File: src/rtl/bin_div_pkg.sv
// Shared definitions for the bin_div restoring divider.
//   bin_div_state_t : FSM encoding (IDLE, CALC, DONE)
//   DIV_WIDTH       : default divisor/quotient/remainder width
package bin_div_pkg;

  typedef enum logic [1:0] {
    IDLE = 2'd0,
    CALC = 2'd1,
    DONE = 2'd2
  } bin_div_state_t;

  localparam int unsigned DIV_WIDTH = 32;

endpackage

File: src/rtl/bin_div_step.sv
// One radix-2 restoring division step (purely combinational).
// Ports:
//   r       in   WIDTH  current partial remainder (always < divisor)
//   q_msb   in   1      next dividend bit shifted into the remainder
//   divisor in   WIDTH  divisor
//   r_next  out  WIDTH  partial remainder after this step
//   q_bit   out  1      quotient bit produced by this step
module bin_div_step #(
  parameter int unsigned WIDTH = 32
) (
  input  logic [WIDTH-1:0] r,
  input  logic             q_msb,
  input  logic [WIDTH-1:0] divisor,
  output logic [WIDTH-1:0] r_next,
  output logic             q_bit
);

  logic [WIDTH:0] t;

  always_comb begin
    t      = {r, q_msb};
    q_bit  = 1'b0;
    r_next = t[WIDTH-1:0];
    if (t >= {1'b0, divisor}) begin
      q_bit  = 1'b1;
      // True difference is < divisor, so it fits WIDTH bits and equals the
      // modulo-2^WIDTH difference of the low bits.
      r_next = t[WIDTH-1:0] - divisor;
    end
  end

endmodule

File: src/rtl/bin_div.sv
// Iterative radix-2 restoring unsigned divider: (2*WIDTH)-bit dividend by
// WIDTH-bit divisor, one quotient bit per clock, one operation in flight.
// Ports:
//   CLK          in   1          clock (rising edge)
//   rst_n        in   1          asynchronous active-low reset
//   in_valid     in   1          operands valid
//   in_ready     out  1          divider can accept (IDLE and out of reset)
//   dividend     in   2*WIDTH    unsigned dividend, sampled on accept
//   divisor      in   WIDTH      unsigned divisor, sampled on accept
//   out_valid    out  1          result valid (DONE)
//   out_ready    in   1          consumer takes result
//   quotient     out  WIDTH      quotient
//   remainder    out  WIDTH      remainder
//   div_by_zero  out  1          divisor was zero (qualified by out_valid)
//   overflow     out  1          quotient exceeds WIDTH bits (qualified by out_valid)
module bin_div
  import bin_div_pkg::*;
#(
  parameter int unsigned WIDTH = DIV_WIDTH
) (
  input  logic               CLK,
  input  logic               rst_n,
  input  logic               in_valid,
  output logic               in_ready,
  input  logic [2*WIDTH-1:0] dividend,
  input  logic [WIDTH-1:0]   divisor,
  output logic               out_valid,
  input  logic               out_ready,
  output logic [WIDTH-1:0]   quotient,
  output logic [WIDTH-1:0]   remainder,
  output logic               div_by_zero,
  output logic               overflow
);

  localparam int unsigned CW = $clog2(WIDTH + 1);

  bin_div_state_t   state, state_nx;
  logic [WIDTH-1:0] r_reg, r_nx;
  logic [WIDTH-1:0] q_reg, q_nx;
  logic [WIDTH-1:0] d_reg, d_nx;
  logic [CW-1:0]    count, count_nx;
  logic             dbz_reg, dbz_nx;
  logic             ovf_reg, ovf_nx;

  logic [WIDTH-1:0] step_r;
  logic             step_q;

  bin_div_step #(.WIDTH(WIDTH)) u_step (
    .r       (r_reg),
    .q_msb   (q_reg[WIDTH-1]),
    .divisor (d_reg),
    .r_next  (step_r),
    .q_bit   (step_q)
  );

  always_ff @(posedge CLK or negedge rst_n) begin
    if (!rst_n) begin
      state   <= IDLE;
      r_reg   <= '0;
      q_reg   <= '0;
      d_reg   <= '0;
      count   <= '0;
      dbz_reg <= 1'b0;
      ovf_reg <= 1'b0;
    end else begin
      state   <= state_nx;
      r_reg   <= r_nx;
      q_reg   <= q_nx;
      d_reg   <= d_nx;
      count   <= count_nx;
      dbz_reg <= dbz_nx;
      ovf_reg <= ovf_nx;
    end
  end

  always_comb begin
    state_nx = state;
    r_nx     = r_reg;
    q_nx     = q_reg;
    d_nx     = d_reg;
    count_nx = count;
    dbz_nx   = dbz_reg;
    ovf_nx   = ovf_reg;

    unique case (state)
      IDLE: begin
        if (in_valid) begin
          d_nx = divisor;
          if (divisor == '0) begin
            state_nx = DONE;
            dbz_nx   = 1'b1;
            q_nx     = '1;
            r_nx     = dividend[WIDTH-1:0];
          end else if (dividend[2*WIDTH-1:WIDTH] >= divisor) begin
            // Quotient would not fit WIDTH bits; this pre-check also keeps
            // the partial remainder below the divisor for every CALC step.
            state_nx = DONE;
            ovf_nx   = 1'b1;
            q_nx     = '1;
            r_nx     = '0;
          end else begin
            state_nx = CALC;
            r_nx     = dividend[2*WIDTH-1:WIDTH];
            q_nx     = dividend[WIDTH-1:0];
            count_nx = CW'(WIDTH);
          end
        end
      end
      CALC: begin
        r_nx     = step_r;
        q_nx     = {q_reg[WIDTH-2:0], step_q};
        count_nx = count - 1'b1;
        if (count == CW'(1)) begin
          state_nx = DONE;
        end
      end
      DONE: begin
        if (out_ready) begin
          state_nx = IDLE;
          dbz_nx   = 1'b0;
          ovf_nx   = 1'b0;
        end
      end
      default: state_nx = IDLE;
    endcase
  end

  assign in_ready    = rst_n && (state == IDLE);
  assign out_valid   = (state == DONE);
  assign quotient    = q_reg;
  assign remainder   = r_reg;
  assign div_by_zero = dbz_reg;
  assign overflow    = ovf_reg;

endmodule

File: config.mk
export PLATFORM = asap7
export DESIGN_NAME = bin_div
export DESIGN_NICKNAME = d
export VERILOG_FILES = /design/src/rtl/bin_div_pkg.sv /design/src/rtl/bin_div_step.sv /design/src/rtl/bin_div.sv
export SDC_FILE = /design/constraint.sdc
export NUM_CORES = 1
export LEC_CHECK = 0
export ABC_AREA = 0
export BUFFER_PORTS_ARGS = -buffer_cell BUFx2_ASAP7_75t_R
export CORE_ASPECT_RATIO = 0.75
export CORE_UTILIZATION = 42
export CORNER = BC
export DETAILED_ROUTE_END_ITERATION = 6
export GPL_TIMING_DRIVEN = 0
export PLACE_DENSITY_LB_ADDON = 0.08
export RECOVER_POWER = 100
export SYNTH_ARGS = -nofsm -noshare
export SYNTH_HDL_FRONTEND = slang
export SYNTH_SLANG_ARGS = --single-unit
File: constraint.sdc
# times in ps, capacitances in fF
create_clock -name CLK -period 310 [get_ports CLK]
set_clock_uncertainty 10 [all_clocks]
set_input_delay 31 -clock CLK [delete_from_list [all_inputs] [get_ports CLK]]
set_output_delay 31 -clock CLK [all_outputs]
set_load 2 [all_outputs]
==> results of run 1 <==
## kinds of logic after synthesis
group,after synthesis
adders and majority gates,18
buffers and inverters,179
and+or+nand+nor,257
DFF,106
AOI/OAI and AO/OA,396
other,1
xor gates and xnor gates,80
## final cells by class
type	count	area, um^2	area share (%)
Buffer	61	5.31	3.04
Tap cell	114	3.32	1.90
Clock buffer	10	1.09	0.626
Multi-Input combinational cell	751	86.6	49.6
Tie cell	106	4.64	2.65
Sequential cell	106	40.2	23.0
Timing Repair Buffer	350	27.0	15.5
Clock inverter	6	1.30	0.743
Inverter	117	5.22	2.99
## metal layers
metal	share of wire [%]	up-vias	routed length, um
M7	0	-	0
M6	0	0	0
M5	2.1	0	96
M4	14	118	616
M3	44	973	2000
M2	40	7058	1820
M1	-	4517	-
## what timing repair did
action,4_1_cts,5_1_grt
hold buffers,97,8
pin swaps,36,22
gates cloned,5,1
resized for setup,47,11
endpoints found under the hold margin,93,8
setup endpoints to repair,33,34
setup buffers,55,17
## worst max-delay path: stages, from the launching register on
cell	delay (ps)
DFFASRHQNx1	44
BUFx3	17
XNOR2x2	28
AND2x4	15
OA21x2	13
OR4x2	35
OA21x2	23
OA211x2	32
OR2x2	20
BUFx6f	18
BUFx6f	15
AND2x4	12
XNOR2x2	20
OA222x2	24
## cells in the mapped netlist (6+ instances only)
| cell | n | area share [%] |
|---|---|---|
| AO221x1 | 16 | 1.7 |
| AND2x2 | 69 | 4.5 |
| MAJx2 | 17 | 1.7 |
| OA22x2 | 15 | 1.6 |
| AND4x1 | 16 | 1.2 |
| INVx2 | 10 | 0.43 |
| BUFx3 | 6 | 0.39 |
| OA31x2 | 7 | 1.1 |
| AND5x1 | 6 | 0.52 |
| DFFASRHQNx1 | 106 | 30 |
| OAI21x1 | 13 | 1.1 |
| OR3x1 | 15 | 0.97 |
| XNOR2x2 | 69 | 8.2 |
| AND3x1 | 32 | 2.1 |
| AO22x1 | 53 | 5.1 |
| INVx1 | 107 | 3.5 |
| AOI21x1 | 6 | 0.52 |
| BUFx2 | 50 | 2.7 |
| NAND2x1 | 31 | 2.0 |
| OR2x2 | 33 | 2.1 |
| OA211x2 | 34 | 2.9 |
| AO32x1 | 20 | 1.7 |
| AO21x1 | 140 | 9.1 |
| OA21x2 | 64 | 4.8 |
| XOR2x2 | 6 | 0.71 |
| OR4x1 | 9 | 0.68 |
| AOI22x1 | 7 | 0.76 |
| NOR2x1 | 33 | 2.1 |
## report_power, final
part           internal (mW)  switching, mW
combinational           2.95           2.52
clock                  0.103          0.212
sequential             0.908          0.193
total                   3.96           2.93
## worst max path at each step
stage,start,endpoint,slack (ps),cells after the start
finish,d_reg[23],remainder[2],-32,13
global route,d_reg[23],remainder[2],-36,13
CTS,d_reg[0],remainder[26],-32,13
detailed placement,divisor[15],remainder[28],-61,13
global placement,divisor[15],remainder[28],-61,13
floorplan,d_reg[0],remainder[26],-34,13
## metrics by stage
stage,setup WS [ps],std cells
floorplan,-33.7,1142
global placement,-60.9,1423
detailed placement,-61.3,1425
CTS,-32.4,1598
global route,-35.7,1621
finish,-31.6,1621
==> metrics.cfg, run 1 <==
[global_route]
grt.m3_usage_pct = 24.7
grt_pass1_wl_um = 6490
grt.busiest_layer = M2
grt_remaining_overflow = 0
grt_use_m4_pct = 5.45
grt_use_total_pct = 13.6
grt_use_m2_pct = 34.6
grt_max_degree = 54
grt_pass1_vias = 11000

[finish]
drive_gt1_share_pct = 52.6
layout_commonest_cell = BUFx2
fin_util_pct = 55.0
final_nets = 1603
antenna_cells = 0
fin_area_um2 = 175
fillers = 1875
areaGrowthSynthToFinish_pct = 29.4
layout_common_cells = BUFx2, AO21x1, INVx1, DFFASRHQNx1, TIEHIx1

[timing]
rsz0062_at_grt = yes
finalCritPeriodShare_pct = 110
hold_viol = 0
setup-violations-final = 33
drv_slew = 0
fmax_ghz = 2.93
fin_crit_ps = 342
maxSlewHeadroom_pct = 35.6
hold_slack_ps = 2.74
setup_tns_ps = -648
tightest_slew_ps = 206
setup_ws_ps = -31.6

[worst_hold_path]
hold_path_depth = 4
holdPathEnd = quotient[15]
min_from = dividend[15]
holdCritPathClass = in2reg

[yosys]
synth_seq_area_share_pct = 29.8
synth_area_um2 = 135
async_flop_share_pct = 100
yosysWarnings = 1
synth_fa_ha_area_share_pct = 1.80
synth_compound_area_share_pct = 33.6
synth_xor_xnor_area_share_pct = 9.55
synth.avg_cell_area_um2 = 0.130
ys_seq_elements = 106
synth_simple_gate_area_share_pct = 17.6
syn_inst = 1037
yosysUniqueCellTypes = 49
synth_comb_area_leader = compound AO/OA/AOI/OAI gates
synthFlopType = DFFASRHQNx1

[place]
io_buffer_count = 167
postPlaceCellArea_um2 = 157
gp_congestion = 0.616
place_hpwl_um = 3410

[power]
ir_worst_vdd_uv = 9130
totalPowerFinal_mw = 6.89
power_density_nw_per_um2 = 39400
leakage_nw = 97.7

[clocking]
cts.sinks = 106
clockBufferDepth = 2
cts-htree-levels = 3
tritoncts = built
clk_pin_slew_ps = 27
cts_buffers = 9
root_buffer = BUFx4
clk_latency_ps = 56

[floorplanning]
die_h_um = 17.5
io_pins = 168
die_w_um = 22.7
start_util_pct = 42.5
rows = 57
core_um2 = 317
die_area_um2 = 398

[status]
failed_checks = setup timing
status = complete, but fails checks

[worst_setup_path]
r2r-end = remainder[2]
r2r_slack_ps = -32
r2r_start = d_reg[23]
worst_setup_path_start_kind = register
critPathArrivalTime_ps = 374
reg2regPathDepth = 13
crit_type = reg2reg
critPathCaptureType = register
crit_path_max_fanout = 7
crit_required_ps = 343

[run]
maxCapViolations = 0

[drt]
drt_iter0_markers = 241
vias = 12700
first_pass_iters = 4
antenna_left = 0
drt-total-wl_um = 4540
viasPerCell = 7.81
wl_per_cell_um = 2.80
drc = 0

(Power assumes the default switching activity.)
==> run 2: changes to the inputs <==
- BUFFER_PORTS_ARGS: -buffer_cell BUFx2_ASAP7_75t_R -> -buffer_cell BUFx3_ASAP7_75t_R
- clock period: 310 -> 360 ps (I/O delays scaled with it)
==> run 2 against run 1 <==
The flow now finishes without violations. First-iteration DRC count grew 24%. Sequential share of layout area grew 1.1 points. Routed wire length shrank 3.9%. Cell count shrank 4.8%. Die area is the same. Clock power shrank 18%. Maximum frequency shrank 3.1%. Combinational power shrank 25%. Sequential power shrank 12%. Clock-buffer cell count is the same. Power shrank 22%.
==> metrics.cfg, run 2 (synthesized netlist as in run 1, its figures left out) <==
[status]
status = complete, no violations

[clocking]
cts-htree-levels = 3
cts.sinks = 106
clk_pin_slew_ps = 25
clk_latency_ps = 55
clockBufferDepth = 2
root_buffer = BUFx4
tritoncts = built
cts_buffers = 9

[finish]
layout_common_cells = BUFx2, AO21x1, BUFx3, INVx1
final_nets = 1525
areaGrowthSynthToFinish_pct = 23.5
layout_commonest_cell = BUFx2
antenna_cells = 0
drive_gt1_share_pct = 48.5

[place]
io_buffer_count = 167
dpl_worst_slack_ps = -10.2
gp_congestion = 0.604
place_hpwl_um = 3420

[drt]
maxUsedRoutingLayer = M5
m2_length_um = 1730
viasPerCell = 7.97
first_pass_iters = 4
wl_per_cell_um = 2.83
wl_m4_um = 608
drt_iter0_markers = 299
drc = 0
vias = 12300
wl_m3_um = 1930
drt-total-wl_um = 4360
antenna_left = 0

[global_route]
grt_pass1_vias = 10600
grt_pass1_wl_um = 6290
grt_use_total_pct = 13.1
grt_max_degree = 42
grt_remaining_overflow = 0

[timing]
tightest_slew_ps = 180
setup-violations-final = 0
setup_ws_ps = 7.65
finalCritPeriodShare_pct = 97.9
fmax_ghz = 2.84
drv_slew = 0
rsz0062_at_grt = no
hold_viol = 0
maxSlewHeadroom_pct = 43.8
fin_crit_ps = 352

[worst_setup_path]
critical_path_depth = 12
crit_path_max_fanout = 10
critPathArrivalTime_ps = 382
r2r_start = remainder[4]
crit_type = reg2reg
worst_setup_path_start_kind = register
r2r-end = remainder[17]
critPathTopFamily = compound AO/OA/AOI/OAI gates
crit_required_ps = 390
crit_start = remainder[4]
reg2regPathDepth = 12
cp_slowest_cell = DFFASRHQNx1
cp_common_cell = OA211x2
cp_cell_sequence = INVx2 -> OA211x2 -> OR4x1 -> OA211x2 -> AO211x2 -> OA211x2 -> OR2x2 -> BUFx6f -> BUFx6f -> NAND2x1 -> AO32x1 -> OA22x2
critPathBufInv = 3
crit_end = remainder[17]
critPathCaptureType = register
crit_path_max_incr_delay_ps = 57
r2r_slack_ps = 8

[power]
leakage_nw = 91.1
switching_share_pct = 43.4
p_int_mw = 3.03
p_clk_share_pct = 4.8
p_comb_share_pct = 77.1
ir_worst_vdd_uv = 8380
totalPowerFinal_mw = 5.35
p_sw_mw = 2.32
power_density_nw_per_um2 = 32100
seqPwrFrac_pct = 18.1

[floorplanning]
core_um2 = 317
io_pins = 168
rows = 57
die_w_um = 22.7
die_area_um2 = 398
start_util_pct = 42.5
die_h_um = 17.5

[worst_hold_path]
min_from = in_valid
holdCritPathClass = in2reg

[run]
maxCapViolations = 0

## run 2: how the worst min path moves through the flow
stage | end | slack [ps] | depth (start not counted)
after CTS | remainder[15] | 0.3 | 4
final | overflow | 3 | 4
after global placement | div_by_zero | 30 | 1
after detailed placement | div_by_zero | 31 | 1
after global routing | overflow | 0.05 | 4
after floorplan | count[0] | 9 | 0
## run 2: tightest hold or removal path: cells and delay by family
kind / cells / cell delay [ps]
buffers and inverters: 2 / 23
AND/OR/NAND/NOR: 1 / 15
AO/OA/AOI/OAI: 1 / 7
## run 2: metal layers
layer / up-vias / GRT usage (%)
M7: - / 0
M6: 0 / 0
M5: 0 / 2.00
M4: 118 / 4.74
M3: 966 / 24.0
M2: 6848 / 33.5
M1: 4361 / -
## run 2: what timing repair did
| action | CTS | global route |
|---|---|---|
| endpoints found under the hold margin | 95 | 1 |
| gates resized for setup | 0 | 2 |
| pin swaps | 0 | 2 |
| hold buffers | 94 | 1 |
| setup buffers | 2 | 5 |
| setup endpoints to repair | 2 | 5 |
## run 2: area by class of cell
type                            count  area [um^2]
Buffer                             62         5.12
Clock buffer                       10        0.991
Clock inverter                      6         1.28
Fill cell                        1869          151
Inverter                          117         5.21
Multi-Input combinational cell    751         84.6
Sequential cell                   106         40.2
Tap cell                          114         3.32
Tie cell                          106         4.64
Timing Repair Buffer              271         21.4
## run 2: metrics by stage
stage | std cells | TNS, ps | utilization [%] | area, um^2 | hold WS [ps]
after floorplan | 1142 | 0 | - | 140 | 9.10
after global placement | 1423 | -51.4 | 49.6 | 158 | 30.3
after detailed placement | 1425 | -52.9 | 49.8 | 158 | 30.8
after CTS | 1537 | 0 | 52.8 | 168 | 0.268
after global routing | 1543 | 0 | 52.5 | 167 | 0.0473
final | 1543 | 0 | 52.5 | 167 | 3.18
## run 2: power by group through the flow
| stage | combinational [mW] | clock (mW) | sequential [mW] |
|---|---|---|---|
| 2_1_floorplan | 3.39 | 0 | 0.968 |
| 3_3_place_gp | 4.06 | 0 | 0.993 |
| 3_5_place_dp | 4.07 | 0 | 0.991 |
| 4_1_cts | 4.12 | 0.261 | 0.973 |
| 5_1_grt | 4.25 | 0.273 | 0.983 |
| 6_report | 4.12 | 0.258 | 0.969 |
==> run 3: changes to the inputs <==
- CTS_BUF_LIST: default -> BUFx16f_ASAP7_75t_R
- PLACE_DENSITY: default -> 0.67
- PLACE_DENSITY_LB_ADDON: 0.08 -> default
==> run 3 against run 2 <==
Largest power group unchanged. Largest cell class unchanged. Sequential share of layout area up 0.70 points. Clock-buffer cell count down 1. Worst hold slack worse by 2.6 ps. Highest routed layer is now M6. Final area down 2.8%. Combinational power down 1%. Register-to-register slack about the same.
==> metrics.cfg, run 3 (synthesized netlist as in run 1, its figures left out) <==
[place]
gp_congestion = 0.624
place_hpwl_um = 3330
io_buffer_count = 167
dpl_worst_slack_ps = -6.79
postPlaceCellArea_um2 = 158

[clocking]
cts_buffers = 9
root_buffer = BUFx16f
cts.sinks = 106
clk_latency_ps = 40
clk_pin_slew_ps = 16
cts-htree-levels = 3
clockBufferDepth = 2
tritoncts = built

[global_route]
grt_max_degree = 59
grt_use_total_pct = 12.6
grt_pass1_wl_um = 6120
grt_pass1_vias = 10500
grt_remaining_overflow = 0

[power]
p_int_mw = 3.18
switching_share_pct = 42.3
p_comb_share_pct = 74.2
ir_worst_vdd_uv = 7540
p_sw_mw = 2.33
power_density_nw_per_um2 = 34000
p_clk_share_pct = 8.0
seqPwrFrac_pct = 17.8
leakage_nw = 89.6

[drt]
wl_m3_um = 1890
viasPerCell = 8.25
maxUsedRoutingLayer = M6
drt_iter0_markers = 352
drc = 0
antenna_left = 0
wl_m4_um = 638
wl_per_cell_um = 2.89
m2_length_um = 1580
first_pass_iters = 4
vias = 12100
drt-total-wl_um = 4220

[timing]
setup_ws_ps = 6.86
hold_slack_ps = 0.586
fin_crit_ps = 353
tightest_slew_ps = 204
rsz0062_at_grt = no
finalCritPeriodShare_pct = 98.1
fmax_ghz = 2.83
setup-violations-final = 0
maxSlewHeadroom_pct = 36.2
drv_slew = 0
hold_viol = 0
setup_tns_ps = 0

[finish]
layout_common_cells = AO21x1, BUFx2, BUFx3, INVx1
antenna_cells = 0
layout_commonest_cell = AO21x1
final_nets = 1443
drive_gt1_share_pct = 45.2
areaGrowthSynthToFinish_pct = 20.0
fin_area_um2 = 162
fillers = 1738

[floorplanning]
core_um2 = 317
rows = 57
io_pins = 168
die_area_um2 = 398
die_w_um = 22.7
die_h_um = 17.5
start_util_pct = 42.5

[worst_hold_path]
holdCritPathClass = in2reg

[worst_setup_path]
crit_path_max_fanout = 10
crit_type = reg2reg
crit_required_ps = 376
worst_setup_path_start_kind = register
critPathCaptureType = register
critPathArrivalTime_ps = 369

[status]
status = complete, no violations

[run]
maxCapViolations = 0

[run 3: cell types whose count changed in the layout (fill, tap and decap cells not counted)]
cell          before  now
AND5x1             5    6
BUFx4              9    0
CKINVDCx5p33       2    0
BUFx2            210  127
AND5x2             1    0
INVx2              6    7
BUFx16f            0    9
INVx5              2    3
INVx1            111  112
[run 3: final timing paths]
path	startpoint	end	slack (ps)	depth (start not counted)
setup / recovery	remainder[6]	remainder[14]	7	12
hold / removal	divisor[16]	d_reg[16]	0.6	2
setup reg to reg	remainder[6]	remainder[14]	7	12
hold reg to reg	div_by_zero	div_by_zero	31	1
max in group asynchronous	rst_n	quotient[12]	167	2
min in group asynchronous	rst_n	d_reg[27]	17	1
[run 3: worst max-delay path, stage by stage, from the launching register on]
cell         delay [ps]
DFFASRHQNx1          56
INVx2                14
OA211x2              30
OR4x1                35
OA211x2              29
AO211x2              23
OA211x2              32
OR2x2                19
BUFx6f               17
BUFx6f               19
NAND2x1              13
AO32x1               18
OA22x2               17
[run 3: area by class of cell]
class | count | area, um^2 | share of cell area (%)
Sequential cell | 106 | 40.2 | 24.8
Buffer | 62 | 5.13 | 3.17
Clock inverter | 7 | 0.846 | 0.522
Tap cell | 114 | 3.32 | 2.05
Multi-Input combinational cell | 751 | 84.4 | 52.1
Timing Repair Buffer | 189 | 15.4 | 9.51
Inverter | 117 | 5.21 | 3.21
Tie cell | 106 | 4.64 | 2.86
Clock buffer | 9 | 2.89 | 1.78
[run 3: power by group through the flow]
stage | Combinational, mW | Sequential [mW] | Clock [mW]
2_1_floorplan | 3.39 | 0.968 | 0
3_3_place_gp | 4.04 | 0.991 | 0
3_5_place_dp | 4.06 | 0.992 | 0
4_1_cts | 4.09 | 0.980 | 0.444
5_1_grt | 4.21 | 0.992 | 0.456
6_report | 4.08 | 0.978 | 0.443
[run 3: layer usage]
metal	vias to the layer above	GRT usage (%)
M1	4197	-
M2	6632	30.9
M3	1078	23.5
M4	142	5.38
M5	2	2.38
M6	0	0
M7	-	0
[run 3: stage by stage]
stage	std cells	total power, mW	util, %
after global routing	1461	5.66	51.0
after CTS	1455	5.51	51.3
after floorplan	1142	4.36	-
after detailed placement	1424	5.05	49.7
final	1461	5.51	51.0
after global placement	1423	5.03	49.6
[run 3: what timing repair did]
action                                  in CTS  in global routing
setup buffers                                2                  4
hold buffers                                13                  2
endpoints found under the setup margin       2                  1
hold endpoints to repair                    13                  2
gates resized for setup                      0                  1
pin swaps                                    0                  1
